$ cat config.mk
export PLATFORM = asap7
export DESIGN_NAME = span_fill
export DESIGN_NICKNAME = d
export VERILOG_FILES = /design/src/rtl/zbuf_pkg.sv /design/src/rtl/span_div.sv /design/src/rtl/span_fill.sv
export SDC_FILE = /design/constraint.sdc
export NUM_CORES = 1
export LEC_CHECK = 0
export ABC_AREA = 1
export ABC_CLOCK_PERIOD_IN_PS = 1158
export BUFFER_PORTS_ARGS = -buffer_cell BUFx3_ASAP7_75t_R
export CAP_MARGIN = 20
export CORE_MARGIN = 2.5
export CORE_UTILIZATION = 25
export CORNER = BC
export DETAILED_ROUTE_END_ITERATION = 6
export GPL_TIMING_DRIVEN = 1
export PLACE_DENSITY = 0.44
export SLEW_MARGIN = 15
export SYNTH_ARGS = -nofsm -noshare
export SYNTH_HDL_FRONTEND = slang
export SYNTH_SLANG_ARGS = --single-unit
$ cat constraint.sdc
# times in ps, capacitances in fF
create_clock -name clk -period 1158 [get_ports clk]
set_clock_uncertainty 15 [all_clocks]
set_input_delay 0 -clock clk [delete_from_list [all_inputs] [get_ports clk]]
set_output_delay 0 -clock clk [all_outputs]
set_load 2 [all_outputs]
$ cat src/rtl/zbuf_pkg.sv
// Shared Z-buffer package: span FSM states, default geometry/widths and the
// linear frame/Z-buffer address function used by the span and edge blocks.
package zbuf_pkg;

  localparam int X_W_D    = 10;
  localparam int Y_W_D    = 9;
  localparam int Z_W_D    = 16;
  localparam int C_W_D    = 24;
  localparam int H_RES_D  = 640;
  localparam int FRAC_D   = 8;
  localparam int ADDR_W_D = 19;

  typedef enum logic [2:0] {
    S_IDLE,
    S_ORDER,
    S_DIV,
    S_READ,
    S_CMP
  } span_st_e;

  // Row-major pixel address.
  function automatic logic [31:0] line_addr(input logic [31:0] y,
                                            input logic [31:0] x,
                                            input logic [31:0] h_res);
    return y * h_res + x;
  endfunction

endpackage

$ cat src/rtl/span_div.sv
// Restoring unsigned divider, one quotient bit per cycle, N cycles per divide.
// Ports:
//   clk, rst (async, active low)
//   start     load dividend/divisor and begin
//   dividend  N-bit numerator
//   divisor   D-bit denominator, never 0
//   quotient  valid while done is high (held afterwards)
//   done      one-cycle pulse after the last quotient bit
module span_div #(
  parameter int N = 24,
  parameter int D = 10
) (
  input  logic         clk,
  input  logic         rst,
  input  logic         start,
  input  logic [N-1:0] dividend,
  input  logic [D-1:0] divisor,
  output logic [N-1:0] quotient,
  output logic         done
);

  localparam int CW = $clog2(N);

  logic [N-1:0]  q_q;
  logic [D-1:0]  rem_q, dvs_q;
  logic [CW-1:0] cnt_q;
  logic          busy_q, done_q;
  logic [D:0]    rem_sh;
  logic          fits;

  // Dividend bits shift out of q_q's MSB while quotient bits shift in at LSB.
  assign rem_sh = {rem_q, q_q[N-1]};
  assign fits   = rem_sh >= {1'b0, dvs_q};

  always_ff @(posedge clk or negedge rst) begin
    if (!rst) begin
      q_q    <= '0;
      rem_q  <= '0;
      dvs_q  <= '0;
      cnt_q  <= '0;
      busy_q <= 1'b0;
      done_q <= 1'b0;
    end else begin
      done_q <= 1'b0;
      if (start) begin
        q_q    <= dividend;
        rem_q  <= '0;
        dvs_q  <= divisor;
        cnt_q  <= CW'(N - 1);
        busy_q <= 1'b1;
      end else if (busy_q) begin
        q_q   <= {q_q[N-2:0], fits};
        // Remainder stays below the divisor, so the top bit is always 0.
        rem_q <= fits ? D'(rem_sh - {1'b0, dvs_q}) : rem_sh[D-1:0];
        if (cnt_q == '0) begin
          busy_q <= 1'b0;
          done_q <= 1'b1;
        end else begin
          cnt_q <= cnt_q - 1'b1;
        end
      end
    end
  end

  assign quotient = q_q;
  assign done     = done_q;

endmodule

$ cat src/rtl/span_fill.sv
// Span rasteriser: fills x in [min(x_a,x_b), max(x_a,x_b)] on scanline y with
// linearly interpolated depth, Z-tests each pixel against the Z-buffer and
// writes depth + flat colour where the new depth is strictly nearer.
// Ports:
//   clk, rst (async, active low)
//   req / ack            fill request (sampled in IDLE) / span busy
//   x_a,x_b,z_a,z_b,y,color  span description, stable only while req=1
//   zb_rd_en, zb_addr, zb_rdata   Z-buffer read (data one cycle later)
//   zb_wr_en, zb_wdata            Z-buffer write (shares zb_addr)
//   pix_we, pix_addr, pix_color   frame-buffer write
module span_fill
  import zbuf_pkg::*;
#(
  parameter int X_W    = X_W_D,
  parameter int Y_W    = Y_W_D,
  parameter int Z_W    = Z_W_D,
  parameter int C_W    = C_W_D,
  parameter int H_RES  = H_RES_D,
  parameter int FRAC   = FRAC_D,
  parameter int ADDR_W = ADDR_W_D
) (
  input  logic              clk,
  input  logic              rst,
  input  logic              req,
  output logic              ack,
  input  logic [X_W-1:0]    x_a,
  input  logic [X_W-1:0]    x_b,
  input  logic [Z_W-1:0]    z_a,
  input  logic [Z_W-1:0]    z_b,
  input  logic [Y_W-1:0]    y,
  input  logic [C_W-1:0]    color,
  output logic              zb_rd_en,
  output logic [ADDR_W-1:0] zb_addr,
  input  logic [Z_W-1:0]    zb_rdata,
  output logic              zb_wr_en,
  output logic [Z_W-1:0]    zb_wdata,
  output logic              pix_we,
  output logic [ADDR_W-1:0] pix_addr,
  output logic [C_W-1:0]    pix_color
);

  localparam int N = Z_W + FRAC;

  span_st_e          state_q;
  logic [X_W-1:0]    xa_q, xb_q, x_q, xr_q;
  logic [Z_W-1:0]    za_q, zb_q;
  logic [Y_W-1:0]    y_q;
  logic [C_W-1:0]    col_q;
  logic              neg_q, ack_q, rd_q;
  logic [N:0]        z_acc_q, slope_q;
  logic [ADDR_W-1:0] addr_q;

  // Endpoint ordering, evaluated from the latched request during ORDER.
  logic              swap, dz_neg, div_start, div_done, wr_hit;
  logic [X_W-1:0]    xl, xr, dx;
  logic [Z_W-1:0]    zl, zr, dz_mag, z_pix;
  logic [N-1:0]      div_q;
  logic [ADDR_W-1:0] base_addr;

  assign swap      = xb_q < xa_q;
  assign xl        = swap ? xb_q : xa_q;
  assign xr        = swap ? xa_q : xb_q;
  assign zl        = swap ? zb_q : za_q;
  assign zr        = swap ? za_q : zb_q;
  assign dx        = xr - xl;
  assign dz_neg    = zr < zl;
  assign dz_mag    = dz_neg ? zl - zr : zr - zl;
  assign base_addr = ADDR_W'(line_addr(32'(y_q), 32'(xl), 32'(H_RES)));
  assign div_start = (state_q == S_ORDER) && (dx != '0);
  assign z_pix     = z_acc_q[N-1:FRAC];

  span_div #(.N(N), .D(X_W)) u_div (
    .clk      (clk),
    .rst      (rst),
    .start    (div_start),
    .dividend ({dz_mag, {FRAC{1'b0}}}),
    .divisor  (dx),
    .quotient (div_q),
    .done     (div_done)
  );

  // Write strobes are the only outputs qualified by read data: the compare
  // needs zb_rdata of this very CMP cycle, so they are gated from registered
  // state rather than re-registered (which would cost a cycle per pixel and
  // collide with the next read strobe).
  assign wr_hit = (state_q == S_CMP) && (z_pix < zb_rdata);

  always_ff @(posedge clk or negedge rst) begin
    if (!rst) begin
      state_q <= S_IDLE;
      xa_q    <= '0;
      xb_q    <= '0;
      za_q    <= '0;
      zb_q    <= '0;
      y_q     <= '0;
      col_q   <= '0;
      x_q     <= '0;
      xr_q    <= '0;
      neg_q   <= 1'b0;
      ack_q   <= 1'b0;
      rd_q    <= 1'b0;
      z_acc_q <= '0;
      slope_q <= '0;
      addr_q  <= '0;
    end else begin
      rd_q <= 1'b0;
      case (state_q)
        S_IDLE: if (req) begin
          xa_q    <= x_a;
          xb_q    <= x_b;
          za_q    <= z_a;
          zb_q    <= z_b;
          y_q     <= y;
          col_q   <= color;
          ack_q   <= 1'b1;
          state_q <= S_ORDER;
        end
        S_ORDER: begin
          x_q     <= xl;
          xr_q    <= xr;
          neg_q   <= dz_neg;
          addr_q  <= base_addr;
          z_acc_q <= {1'b0, zl, {FRAC{1'b0}}};
          if (dx == '0) begin
            slope_q <= '0;
            rd_q    <= 1'b1;
            state_q <= S_READ;
          end else begin
            state_q <= S_DIV;
          end
        end
        S_DIV: if (div_done) begin
          slope_q <= neg_q ? -{1'b0, div_q} : {1'b0, div_q};
          rd_q    <= 1'b1;
          state_q <= S_READ;
        end
        S_READ: state_q <= S_CMP;
        S_CMP: begin
          if (x_q == xr_q) begin
            ack_q   <= 1'b0;
            state_q <= S_IDLE;
          end else begin
            x_q     <= x_q + 1'b1;
            addr_q  <= addr_q + 1'b1;
            z_acc_q <= z_acc_q + slope_q;
            rd_q    <= 1'b1;
            state_q <= S_READ;
          end
        end
        default: state_q <= S_IDLE;
      endcase
    end
  end

  assign ack       = ack_q;
  assign zb_rd_en  = rd_q;
  assign zb_addr   = addr_q;
  assign zb_wr_en  = wr_hit;
  assign zb_wdata  = z_pix;
  assign pix_we    = wr_hit;
  assign pix_addr  = addr_q;
  assign pix_color = col_q;

endmodule

Word level (Yosys, flattened, before mapping)

Cells that the tools add are included.

Add/sub/neg operators: 10
Multiply operators: 1
$lt $le $gt $ge: 4
Equality and inequality tests: 11
Multiplexer cells: 41
Reductions and logical operators: 16

Operators with widths:

| cell                  | count |
|---|---|
| $mux 25               | 4 |
| $pmux 25 s2           | 2 |
| $mux 10               | 6 |
| $mux 16               | 3 |
| $mux 24               | 2 |
| $pmux 19 s2           | 1 |
| $lt 16x16->1          | 2 |
| $sub 16x16->16        | 2 |
| $add 25x25->25        | 1 |
| $neg 24->25           | 1 |
| $pmux 10 s2           | 1 |
| $sub 10x10->10        | 2 |
| $add 19x1->19 const B | 1 |
| $add 19x10->19        | 1 |
| $mux 19               | 1 |
| $mux 5                | 3 |
| $pmux 3 s5            | 1 |
| $mul 9x3->12 const B  | 1 |
| $mux 1                | 12 |
| $ge 11x10->1          | 1 |
| $add 10x1->10 const B | 1 |
| $eq 10x10->1          | 1 |
| $logic_not 10->1      | 1 |
| $lt 10x10->1          | 1 |
| 17 further kinds      | 31 |

Register bits after elaboration: 231
Input port bits: 104
Output and inout bits: 82
Logic and storage cells: 104

Longest topological paths before layout

Gate-level depths: netlist of run 1.

Depth after elaboration: 7
Depth in mapped cells: 25
Depth with buffers taken out: 22

Hierarchy

A second synthesis of run 1 with hierarchy kept.

Cell total of the unflattened synthesis: 2208
Area total of the unflattened synthesis: 272.092 sq um

Modules (own cells, without submodules):

| module    | instances | cells an instance | area an instance (sq um) | seq. area each (sq um) |
|---|---|---|---|---|
| span_fill | 1         | 1845              | 223.176                  | 67.476 |
| span_div  | 1         | 363               | 48.916                   | 19.333 |

Least setup slack after synthesis of run 1

OpenSTA, ideal clock, no wires.

Path kind: register to register
From: register xa_q[8]
To: register addr_q[17], in the netlist pix_addr[17]
Setup time: 14.9 ps
Arrival: 437.1 ps
Required time: 1128.1 ps
Path slack: 691.0 ps
Stages on the path, launching flop included: 22
Buffers on the path: 4
Period minus slack after synthesis: 467.0 ps
Path through: DFFASRHQNx1 > BUFx4f > XOR2x2 > NOR2x1 > NAND2x1 > NOR2x1 > AOI21x1 > BUFx6f > BUFx12f > BUFx4f > OAI21x1 > INVx1 > FAx1 > FAx1 > NOR3x1 > NAND2x1 > NOR2x1 > AND3x1 > AND2x2 > FAx1 > AOI21x1 > AO22x1

Cells in the longest elaborated chain, start to end: 4

RTL lines:

| what                   | line             | source |
|---|---|---|
| start, declared        | span_fill.sv:45  | `logic [X_W-1:0] xa_q, xb_q, x_q, xr_q;` |
| start signal, assigned | span_fill.sv:91  | `xa_q <= '0;` |
| start signal, assigned | span_fill.sv:109 | `xa_q <= x_a;` |
| $lt 10x10->1           | span_fill.sv:60  | `assign swap = xb_q < xa_q;` |
| $mux 10 *              | span_fill.sv:61  | `assign xl = swap ? xb_q : xa_q;` |
| $add 19x10->19 *       | zbuf_pkg.sv:25   | `return y * h_res + x;` |
| $pmux 19 s2 *          | span_fill.sv:107 | `case (state_q)` |
| end signal, assigned   | span_fill.sv:122 | `addr_q <= base_addr;` |
| end signal, assigned   | span_fill.sv:144 | `addr_q <= addr_q + 1'b1;` |
| end, declared          | span_fill.sv:51  | `logic [ADDR_W-1:0] addr_q;` |

Mark *: on every way between the ends. The rest lies on a longest branch, timed or not.
A chain may end at the register's enable or synchronous reset.

Worst setup path in the final report of run 1

From: register xb_q[5]
To: register u_div.q_q[10], in the netlist u_div.quotient[10]

Cells in the longest elaborated chain, start to end: 6
Elaborated cells between the ends (all ways): 14
Those cells by class: add/sub (3); order compare (2); mux (6); reduce/logical (3)

RTL lines:

| what                                         | line                             | source |
|---|---|---|
| start, declared                              | span_fill.sv:45                  |  |
| start signal, assigned                       | span_fill.sv:92                  | `xb_q <= '0;` |
| start signal, assigned                       | span_fill.sv:110                 | `xb_q <= x_b;` |
| $lt 10x10->1                                 | span_fill.sv:60                  |  |
| $mux 10 (on tied branches)                   | span_fill.sv:62, span_fill.sv:61 |  |
| $sub 10x10->10                               | span_fill.sv:65                  | `assign dx = xr - xl;` |
| $reduce_bool 10->1                           | span_fill.sv:69                  | `assign div_start = (state_q == S_ORDER) && (dx != '0);` |
| $logic_and 1x1->1                            | span_fill.sv:69                  |  |
| $mux 24 or $reduce_bool 2->1 (tied branches) | n/a                              |  |
| end signal, assigned                         | span_div.sv:46                   | `q_q <= dividend;` |
| end signal, assigned                         | span_div.sv:52                   | `q_q <= {q_q[N-2:0], fits};` |
| end, declared                                | span_div.sv:24                   | `logic [N-1:0] q_q;` |

Parallel ways exist; a longest one is shown, timed or not.

==> metrics.md, run 1 <==
| Metric | Value |
|---|---|
| Status | complete, no violations |
| Grt ovf | 0 |
| Total GRT Usage | 6.05% |
| Clock latency on the worst-skew pair | 68 ps |
| Clk root buf | BUFx8 |
| DIE WIDTH | 39.0 microns |
| Synth cell count leaders | NAND2x1, NOR2x1, INVx1 |
| Delay-heaviest family, CP | compound AO/OA/AOI/OAI gates |
| Sequential share of the synthesized area | 30.0% |
| Setup_tns | 0 ps |
| Placed cell count | 2,978 |
| Design area | 366 sq um |
| Count leader, synth | NAND2x1 |
| Worst-path maximum fanout | 49 |
| Syn_area_per_cell | 0.121 sq um |
| Non-filler cells, final | 3,612 |
| Cells on worst reg2reg path | 21 |
| RSZ-0062 raised after global routing | no |
| Via density | 6.37 |
| Max cap viols | 0 |
| Dominant cell type by area after synthesis | DFFASRHQNx1 |
| Vias | 23,019 |
| Cell Rows | 125 |
| Port Buffers | 185 |
| Fin. Hold Viols | 0 |
| Worst path required time | 1192 ps |
| Filler cells | 5,394 |
| Routed len/inst | 2.16 microns |
| Growth of design area from synthesis to finish | 26.4% |
| Type of origin of the critical path | flip-flop |
| Reg2reg start | xb_q[5] |
| Critical path depth | 21 |
| Worst hold path class | input port to async pin |
| Post-route DRC | 0 |
| Routed WL | 7810 microns |
| First-pass GRT wire length | 12,000 microns |
| CTS Buf Count | 17 |
| Core area | 0.00115 sq mm |
| Setup CP Type | flip-flop to flip-flop |
| FF-to-FF setup slack | 519 ps |
| CP max stage cell | OAI21x1 |
| Netlist cell types | 44 |
| Hold buffer count at cts | 601 |
| Top Ports | 186 |
| Antenna-violating nets left | 0 |
| Post-synth top area share | 30.0% |
| Fin. max-slew vios | 0 |
| Diodes inserted | 0 |
| Yosys reg bits | 229 |
| Nets | 3,405 |
| Number of setup buffers added after CTS | 0 |
| YS warnings | 1 |
| FF+latch area | 86.8 sq um |
| Tcrit/Tclk final | 55.2% |
| Critical Path End Type | flip-flop |
| Final setup viols | 0 |
| Starting Density | 25.3% |
| Initial DRC Count | 378 |
| Clk slew on worst S/H paths | 13 ps |
| FMAX | 1560 MHz |
| Relative slew slack | 28.7% |
| Area occupied by multi-input gates | 176 sq um |
| First-pass detailed-route iteration total | 4 |
| Share of cells above drive strength 1 | 34.3% |
| Ys async rst share | 100% |
| Slew @ Worst Pin | 228 ps |
| Post-Syn Instances | 2,387 |
| Slowest stage delay, CP | 75 ps |
| Largest cells by area after synthesis | DFFASRHQNx1, NAND2x1, NOR2x1 |
| Arr. time, crit path | 673 ps |
| Largest net degree at the start of global routing | 124 |
| Mapped cell area | 290 sq um |
| R2R Path End | u_div.quotient[10] |
| Area of placed instances | 314 sq um |
| Post-layout min period | 639 ps |
| Vias in the first global route | 21,609 |
| Sequence of cells on the critical path | INVx1 -> NOR2x1 -> OAI21x1 -> NOR2x1 -> NAND2x1 -> AOI21x1 -> BUFx12 -> BUFx6f -> BUFx16f -> NAND2x1 -> AND2x2 -> NOR2x1 -> AOI21x1 -> OAI21x1 -> AOI21x1 -> OAI21x1 -> NAND2x1 -> OAI21x1 -> XOR2x2 -> NOR2x1 -> OAI21x1 |
| H-tree depth | 1 |
| Die Y | 39.0 microns |
| GP Congestion | 0.548 |
| CP dominant cell by count | OAI21x1 |
| Detailed Place HPWL | 5740 microns |
| Clock Path Buffers | 3 |
| CTS tree | done |
| Die area | 0.00152 sq mm |
| Clock sinks | 229 |
| Synth Flop Type | DFFASRHQNx1 |
| Critical path buffers and inverters | 4 |
-- flip-flops by register name, summed over array words and instances, names as in the netlist --
register	count
zb_rd_en	1
slope_q	24
y_q	9
u_div.dvs_q	10
pix_addr	19
xb_q	10
neg_q	1
x_q	10
zb_q	16
za_q	16
u_div.cnt_q	5
z_acc_q	24
u_div.done	1
state_q	3
pix_color	24
xr_q	10
ack	1
u_div.rem_q	10
u_div.busy_q	1
xa_q	10
u_div.quotient	24
-- area by class of cell --
cell class              count  area share, %
clock inverters             7          0.175
multi-input cells        1690           48.2
repair buffers            807           17.4
well taps                 313           2.49
tie cells                 229           2.74
clock buffers              22           1.54
inverters                 315           3.78
flip-flops and latches    229           23.7
-- worst max-delay path by stage --
| stage | start | to | slack, ps |
|---|---|---|---|
| 2_1_floorplan | xa_q[8] | pix_addr[17] | 691 |
| 3_3_place_gp | xb_q[5] | u_div.quotient[11] | 527 |
| 3_5_place_dp | xb_q[5] | u_div.quotient[10] | 540 |
| 4_1_cts | xb_q[5] | u_div.quotient[10] | 528 |
| 5_1_grt | xb_q[5] | u_div.quotient[10] | 500 |
| 6_report | xb_q[5] | u_div.quotient[10] | 519 |
-- cells in the final DEF, fill, tap and decap left out, types with 8 or more instances in the layout --
master / instances
XNOR2x2: 47
BUFx3: 193
AO21x1: 204
BUFx16f: 16
OAI22x1: 15
AND2x2: 102
AOI22x1: 14
OAI21x1: 159
FAx1: 12
NAND2x1: 369
AND3x1: 59
AOI211x1: 14
XOR2x2: 57
NOR2x1: 329
BUFx2: 603
TIEHIx1: 229
OA21x2: 56
AO221x1: 9
DFFASRHQNx1: 229
NAND3x1: 58
INVx1: 312
AO32x1: 8
AOI21x1: 114
-- tightest hold or removal path, delay by kind of cell --
family / cells / cell delay [ps]
buf+inv: 6 / 89
-- through the flow --
| step | hold WS (ps) | setup slack, ps | utilization, % |
|---|---|---|---|
| after global routing | 2.76 | 500 | 31.9 |
| final | 1.37 | 519 | 31.9 |
| after floorplan | -31.9 | 691 | - |
| after detailed placement | -3.44 | 540 | 27.4 |
| after CTS | 0.0137 | 528 | 31.8 |
| after global placement | -3.23 | 527 | 27.4 |
-- cell families after synthesis --
| family | share of synthesized area (%) |
|---|---|
| AOI/OAI and AO/OA | 23.3 |
| xor gates and xnor gates | 5.94 |
| adders and majority gates | 0.937 |
| buffers and inverters | 9.18 |
| DFF | 30.0 |
| other | 0.0151 |
| and+or+nand+nor | 30.7 |
-- metal layers --
metal | GRT usage (%) | wire, microns
M2 | 14.3 | 3270
M3 | 12.3 | 3760
M4 | 1.62 | 581
M5 | 1.11 | 205
M6 | 0 | 0
M7 | 0 | 0
Power of run 1 is left out: the tool's default activity adds up to more than one toggle a clock period on the data nets, which glitch-free logic cannot reach.
==> inputs of run 2 (changes only) <==
Settings changed: ABC_CLOCK_PERIOD_IN_PS 1158 to 665.
Clock period 1158 ps to 665 ps, I/O delays scaled along.
==> metrics.md, run 2 (synthesis results as in run 1) <==
| Metric | Value |
|---|---|
| Clk slew on worst S/H paths | 12 ps (about the same) |
| CTS Buf Count | 17 (unchanged) |
| Grt ovf | 0 (unchanged) |
| Worst-path maximum fanout | 26 (-47%) |
| Die area | 0.00152 sq mm (unchanged) |
| CTS tree | done |
| Vias | 22,864 (-0.67%) |
| M4 WL | 539 microns (-7.2%) |
| Hold Path Depth | 6 |
| H-tree depth | 1 (unchanged) |
| Growth of design area from synthesis to finish | 26.8% |
| FMAX | 1850 MHz (+18%) |
| RSZ-0062 raised after global routing | no |
| Critical Path Start | xa_q[5] |
| Critical Path End Type | flip-flop |
| Clock latency on the worst-skew pair | 67 ps (about the same) |
| GP Congestion | 0.562 (+2.5%) |
| R2R Path End | u_div.quotient[10] |
| Worst hold path class | input port to flip-flop |
| Nets | 3,423 (+0.53%) |
| Diodes inserted | 0 (unchanged) |
| Fin. max-slew vios | 0 (unchanged) |
| Share of cells above drive strength 1 | 34.7% (+0.36 points) |
| Cells on worst reg2reg path | 19 (-9.5%) |
| DIE WIDTH | 39.0 microns (unchanged) |
| FF-to-FF setup slack | 125 ps (-393 ps) |
| Clock Path Buffers | 3 (unchanged) |
| Reg2reg start | xa_q[5] |
| Cell Rows | 125 (unchanged) |
| Most common cell after layout, fill and taps aside | BUFx2 |
| Setup CP Type | flip-flop to flip-flop |
| Detailed Place HPWL | 5750 microns (+0.22%) |
| Initial DRC Count | 396 (+4.8%) |
| DR WL M3 | 3730 microns (-0.85%) |
| Type of origin of the critical path | flip-flop |
| Routed WL | 7750 microns (-0.81%) |
| Post-route DRC | 0 (unchanged) |
| Tcrit/Tclk final | 81.1% (+26 points) |
| Via density | 6.30 (-1.2%) |
| Arr. time, crit path | 574 ps (-99 ps) |
| Fin. Hold Viols | 0 (unchanged) |
| First-pass detailed-route iteration total | 4 (unchanged) |
| WHS Endpoint | za_q[2] |
| Largest net degree at the start of global routing | 90 (-27%) |
| Worst path required time | 700 ps (-492 ps) |
| Core area | 0.00115 sq mm (unchanged) |
| WL M2 | 3280 microns (+0.52%) |
| Vias in the first global route | 21,733 (+0.57%) |
| Filler cells | 5,382 (-0.22%) |
| Clock sinks | 229 (unchanged) |
| Hold Startpoint | req |
| Status | complete, no violations |
| Placed cell count | 2,992 (+0.47%) |
| Most frequent cells in the layout | BUFx2, NAND2x1, NOR2x1, INVx1 |
| Post-layout min period | 540 ps (-99.5 ps) |
| Port Buffers | 185 (unchanged) |
| Relative slew slack | 26.5% (-2.2 points) |
| First-pass GRT wire length | 11,900 microns (-0.36%) |
| Antenna-violating nets left | 0 (unchanged) |
| Slew @ Worst Pin | 235 ps (+7.04 ps) |
| Total GRT Usage | 6.04% (-0.011 points) |
| Starting Density | 25.3% (unchanged) |
| Top Ports | 186 (unchanged) |
| Non-filler cells, final | 3,630 (+0.50%) |
| Max cap viols | 0 (unchanged) |
| Final setup viols | 0 (unchanged) |
| Die Y | 39.0 microns (unchanged) |
| Routed len/inst | 2.13 microns (-1.3%) |
| Clk root buf | BUFx8 |
| Setup_tns | 0 ps (unchanged) |
[run 2: how the worst max path moves through the flow]
stage | endpoint | cells after the start
floorplan | pix_addr[17] | 21
global placement | pix_addr[17] | 20
detailed placement | u_div.quotient[10] | 20
CTS | u_div.quotient[10] | 20
global route | u_div.quotient[10] | 20
finish | u_div.quotient[10] | 19
[run 2: critical path, stage by stage (launching register included)]
cell,delay (ps)
DFFASRHQNx1,66
XNOR2x1,34
NAND2x1,23
NAND2x1,9
NAND2x1,12
OAI21x1,42
BUFx6f,37
NAND2x1,20
AND2x2,19
NOR2x1,14
AOI21x1,13
OAI21x1,10
AOI21x1,25
OAI21x1,50
BUFx3,39
NAND2x1,15
OAI21x1,10
XOR2x2,25
NOR2x1,8
OAI21x1,12
[run 2: repair_timing]
item / in CTS / in global routing
hold buffers: 607 / 1
setup buffers: 0 / 0
endpoints found under the hold margin: 169 / 2
[run 2: per-layer routing]
metal	part of all wire (%)	GRT usage, %	vias up
M7	0	0	-
M5	2.6	1.09	0
M4	7.0	1.65	124
M2	42	14.1	12750
M1	-	-	9159
M6	0	0	0
M3	48	12.4	831
[run 2: final cells by class]
| class | count | area (sq um) | area share (%) |
|---|---|---|---|
| multi-input cells | 1690 | 176 | 48.0 |
| flip-flops and latches | 229 | 86.8 | 23.6 |
| repair buffers | 825 | 64.4 | 17.5 |
| inverters | 315 | 13.8 | 3.76 |
| tie cells | 229 | 10.0 | 2.73 |
| well taps | 313 | 9.13 | 2.49 |
| clock buffers | 25 | 6.18 | 1.68 |
| clock inverters | 4 | 0.598 | 0.163 |
[run 2: through the flow]
step	setup WS (ps)	cell area [sq um]	util, %	hold slack [ps]
after global routing	101	367	32.0	3.74
after floorplan	198	299	-	-31.9
after global placement	128	315	27.5	-1.02
after CTS	121	367	32.0	2.50
final	125	367	32.0	6.29
after detailed placement	127	316	27.5	-0.863
Power of run 2 is left out for the same reason.
==> inputs of run 3 (changes only) <==
Settings changed: ABC_AREA 1 to 0, ABC_CLOCK_PERIOD_IN_PS 665 to 430, PLACE_DENSITY 0.44 to 0.46.
Clock period 665 ps to 430 ps, I/O delays scaled along.
==> metrics.md, run 3 <==
| Metric | Value |
|---|---|
| H-tree depth | 1 (unchanged) |
| CTS tree | done |
| WHS Endpoint | xa_q[9] |
| Post-synth top area share | 33.4% (+3.4 points) |
| Die area | 0.00139 sq mm (-8.8%) |
| Top Ports | 186 (unchanged) |
| Via density | 6.73 (+6.8%) |
| Setup CP Type | flip-flop to flip-flop |
| Core area | 0.00103 sq mm (-11%) |
| Area occupied by multi-input gates | 152 sq um (-14%) |
| YS warnings | 1 (unchanged) |
| DR WL M3 | 3930 microns (+5.5%) |
| Initial DRC Count | 432 (+9.1%) |
| Setup_tns | -902 ps (-902 ps) |
| Slew @ Worst Pin | 240 ps (+4.56 ps) |
| M4 WL | 517 microns (-4.1%) |
| Hold Path Depth | 7 (+1) |
| Max cap viols | 0 (unchanged) |
| Critical Path End Type | flip-flop |
| Vias | 23,149 (+1.2%) |
| Tcrit/Tclk final | 105% (+24 points) |
| Diodes inserted | 0 (unchanged) |
| Detailed Place HPWL | 5860 microns (+1.8%) |
| Failing checks | negative hold slack, negative setup slack |
| Vias in the first global route | 20,944 (-3.6%) |
| R2R Path End | u_div.quotient[19] |
| Most common cell after layout, fill and taps aside | BUFx2 |
| FF-to-FF setup slack | -20 ps (-146 ps) |
| First-pass detailed-route iteration total | 4 (unchanged) |
| Worst-path maximum fanout | 8 (-69%) |
| Post-route DRC | 0 (unchanged) |
| Worst path required time | 468 ps (-232 ps) |
| Antenna-violating nets left | 0 (unchanged) |
| First-pass GRT wire length | 11,900 microns (-0.14%) |
| Grt ovf | 0 (unchanged) |
| GP Congestion | 0.567 (+0.80%) |
| Routed WL | 7980 microns (+2.9%) |
| Worst hold path class | input port to flip-flop |
| Largest cells by area after synthesis | DFFASRHQNx1, AO21x1, XNOR2x2 |
| Fin. Hold Viols | 1 (+1) |
| FF+latch area | 86.8 sq um (unchanged) |
| Cell Rows | 118 (-5.6%) |
| Routed len/inst | 2.32 microns (+8.6%) |
| Nets | 3,253 (-5.0%) |
| WHS | -0.185 ps (-6.47 ps) |
| Synth cell count leaders | AO21x1, DFFASRHQNx1, INVx1 |
| Cells on worst reg2reg path | 19 (unchanged) |
| Dominant cell type by area after synthesis | DFFASRHQNx1 |
| Starting Density | 25.4% (+0.13 points) |
| Most frequent cells in the layout | BUFx2, BUFx3, AO21x1, DFFASRHQNx1, TIEHIx1 |
| Post-layout min period | 450 ps (-89.1 ps) |
| Largest net degree at the start of global routing | 71 (-21%) |
| Type of origin of the critical path | flip-flop |
| RSZ-0062 raised after global routing | yes |
| Final worst setup slack | -20.4 ps (-146 ps) |
| DIE WIDTH | 37.3 microns (-4.5%) |
| Clk root buf | BUFx8 |
| Clock latency on the worst-skew pair | 67 ps (about the same) |
| Clock Path Buffers | 3 (unchanged) |
| Sequential share of the synthesized area | 33.4% (+3.4 points) |
| Netlist cell types | 46 (+4.5%) |
| Final setup viols | 74 (+74) |
| Syn_area_per_cell | 0.129 sq um (+6.1%) |
| Post-Syn Instances | 2,022 (-15%) |
| Status | complete, but fails checks |
| Clk slew on worst S/H paths | 15 ps (+3 ps) |
| Arr. time, crit path | 488 ps (-86 ps) |
| WL M2 | 3330 microns (+1.4%) |
| CTS Buf Count | 16 (-1) |
| Count leader, synth | AO21x1 |
| Synth Flop Type | DFFASRHQNx1 |
| Hold Startpoint | x_a[9] |
| Mapped cell area | 260 sq um (-10%) |
| Growth of design area from synthesis to finish | 38.2% |
| Port Buffers | 185 (unchanged) |
| Relative slew slack | 25.0% (-1.4 points) |
| Filler cells | 4,990 (-7.3%) |
| Pre-CTS setup slack | -28.8 ps (-156 ps) |
| Share of cells above drive strength 1 | 50.1% (+15 points) |
| Total GRT Usage | 6.61% (+0.58 points) |
| Reg2reg start | xb_q[7] |
| Ys async rst share | 100% (unchanged) |
| Die Y | 37.3 microns (-4.5%) |
| Fin. max-slew vios | 0 (unchanged) |
| Yosys reg bits | 229 (unchanged) |
| FMAX | 2220 MHz (+20%) |
| Clock sinks | 229 (unchanged) |
==> run 3: changes by cell type in the layout (fill, tap and decap cells not counted), sizes merged, moves of 97 or more <==
cell,before,now
AO21,205,302
NAND2,371,116
INV,318,203
NOR2,333,135
OAI21,159,60
BUF,850,1065
==> run 3: cell type report <==
class,instances,area share [%]
clock inverters,5,0.187
flip-flops and latches,229,24.1
repair buffers,1043,24.1
tie cells,229,2.79
well taps,296,2.40
inverters,199,2.43
multi-input cells,1419,42.4
clock buffers,22,1.60
==> run 3: kinds of logic (layout without fill, tap and decap cells) <==
family	count (synthesis)	in the layout	synth area share, %
AND/OR/NAND/NOR	584	585	20.2
AO/OA/AOI/OAI	639	639	26.3
flip-flops	229	229	33.4
XOR/XNOR	131	131	8.08
adder cells (fa/ha/maj)	64	64	3.56
buffers and inverters	374	1269	8.50
other	1	229	0.0168
==> run 3: critical path, stage by stage (launching register included) <==
cell and delay [ps]:
DFFASRHQNx1 51, XNOR2x2 27, AND4x1 21, OA211x2 23
OAI21x1 15, BUFx6f 18, NAND2x2 10, BUFx6f 16
BUFx12f 14, BUFx12f 17, AND4x1 23, NOR2x1 10
AND3x1 15, AO21x1 15, OA211x2 30, AO21x1 17
OA21x2 20, AO32x1 22, XOR2x2 27, AO21x2 15
==> run 3: metrics by stage <==
stage | utilization (%) | hold slack (ps) | cell area, sq um | std cells
after floorplan | - | -31.9 | 272 | 2250
after global placement | 29.4 | -1.06 | 302 | 2760
after detailed placement | 29.4 | -0.919 | 302 | 2760
after CTS | 34.6 | -37.6 | 354 | 3388
after global routing | 35.1 | 0.481 | 360 | 3442
final | 35.1 | -0.185 | 360 | 3442
==> run 3: what timing repair did <==
| action | CTS | global route |
|---|---|---|
| resized for setup | 46 | 16 |
| setup buffers | 32 | 20 |
| endpoints found under the hold margin | 223 | 10 |
| setup endpoints to repair | 80 | 81 |
| gates cloned | 3 | 2 |
| pin swaps | 65 | 40 |
| hold buffers | 566 | 32 |
==> run 3: layer usage <==
metal / part of all wire, % / track usage [%] / vias up
M1: - / - / 8871
M2: 42 / 15.9 / 13102
M3: 49 / 13.8 / 1030
M4: 6.5 / 1.17 / 146
M5: 2.4 / 1.06 / 0
M6: 0 / 0 / 0
M7: 0 / 0 / -
==> run 3: worst max-delay path by stage <==
stage                               to     from  slack [ps]  cells past startpoint
CTS                 u_div.quotient[21]  xb_q[6]         -19                     18
detailed placement  u_div.quotient[21]  xb_q[6]         -29                     16
finish              u_div.quotient[19]  xb_q[7]         -20                     19
global route        u_div.quotient[19]  xb_q[7]         -28                     19
global placement    u_div.quotient[21]  xb_q[6]         -25                     16
floorplan                 pix_addr[17]  xb_q[7]         -65                     21
Power of run 3 is left out for the same reason.
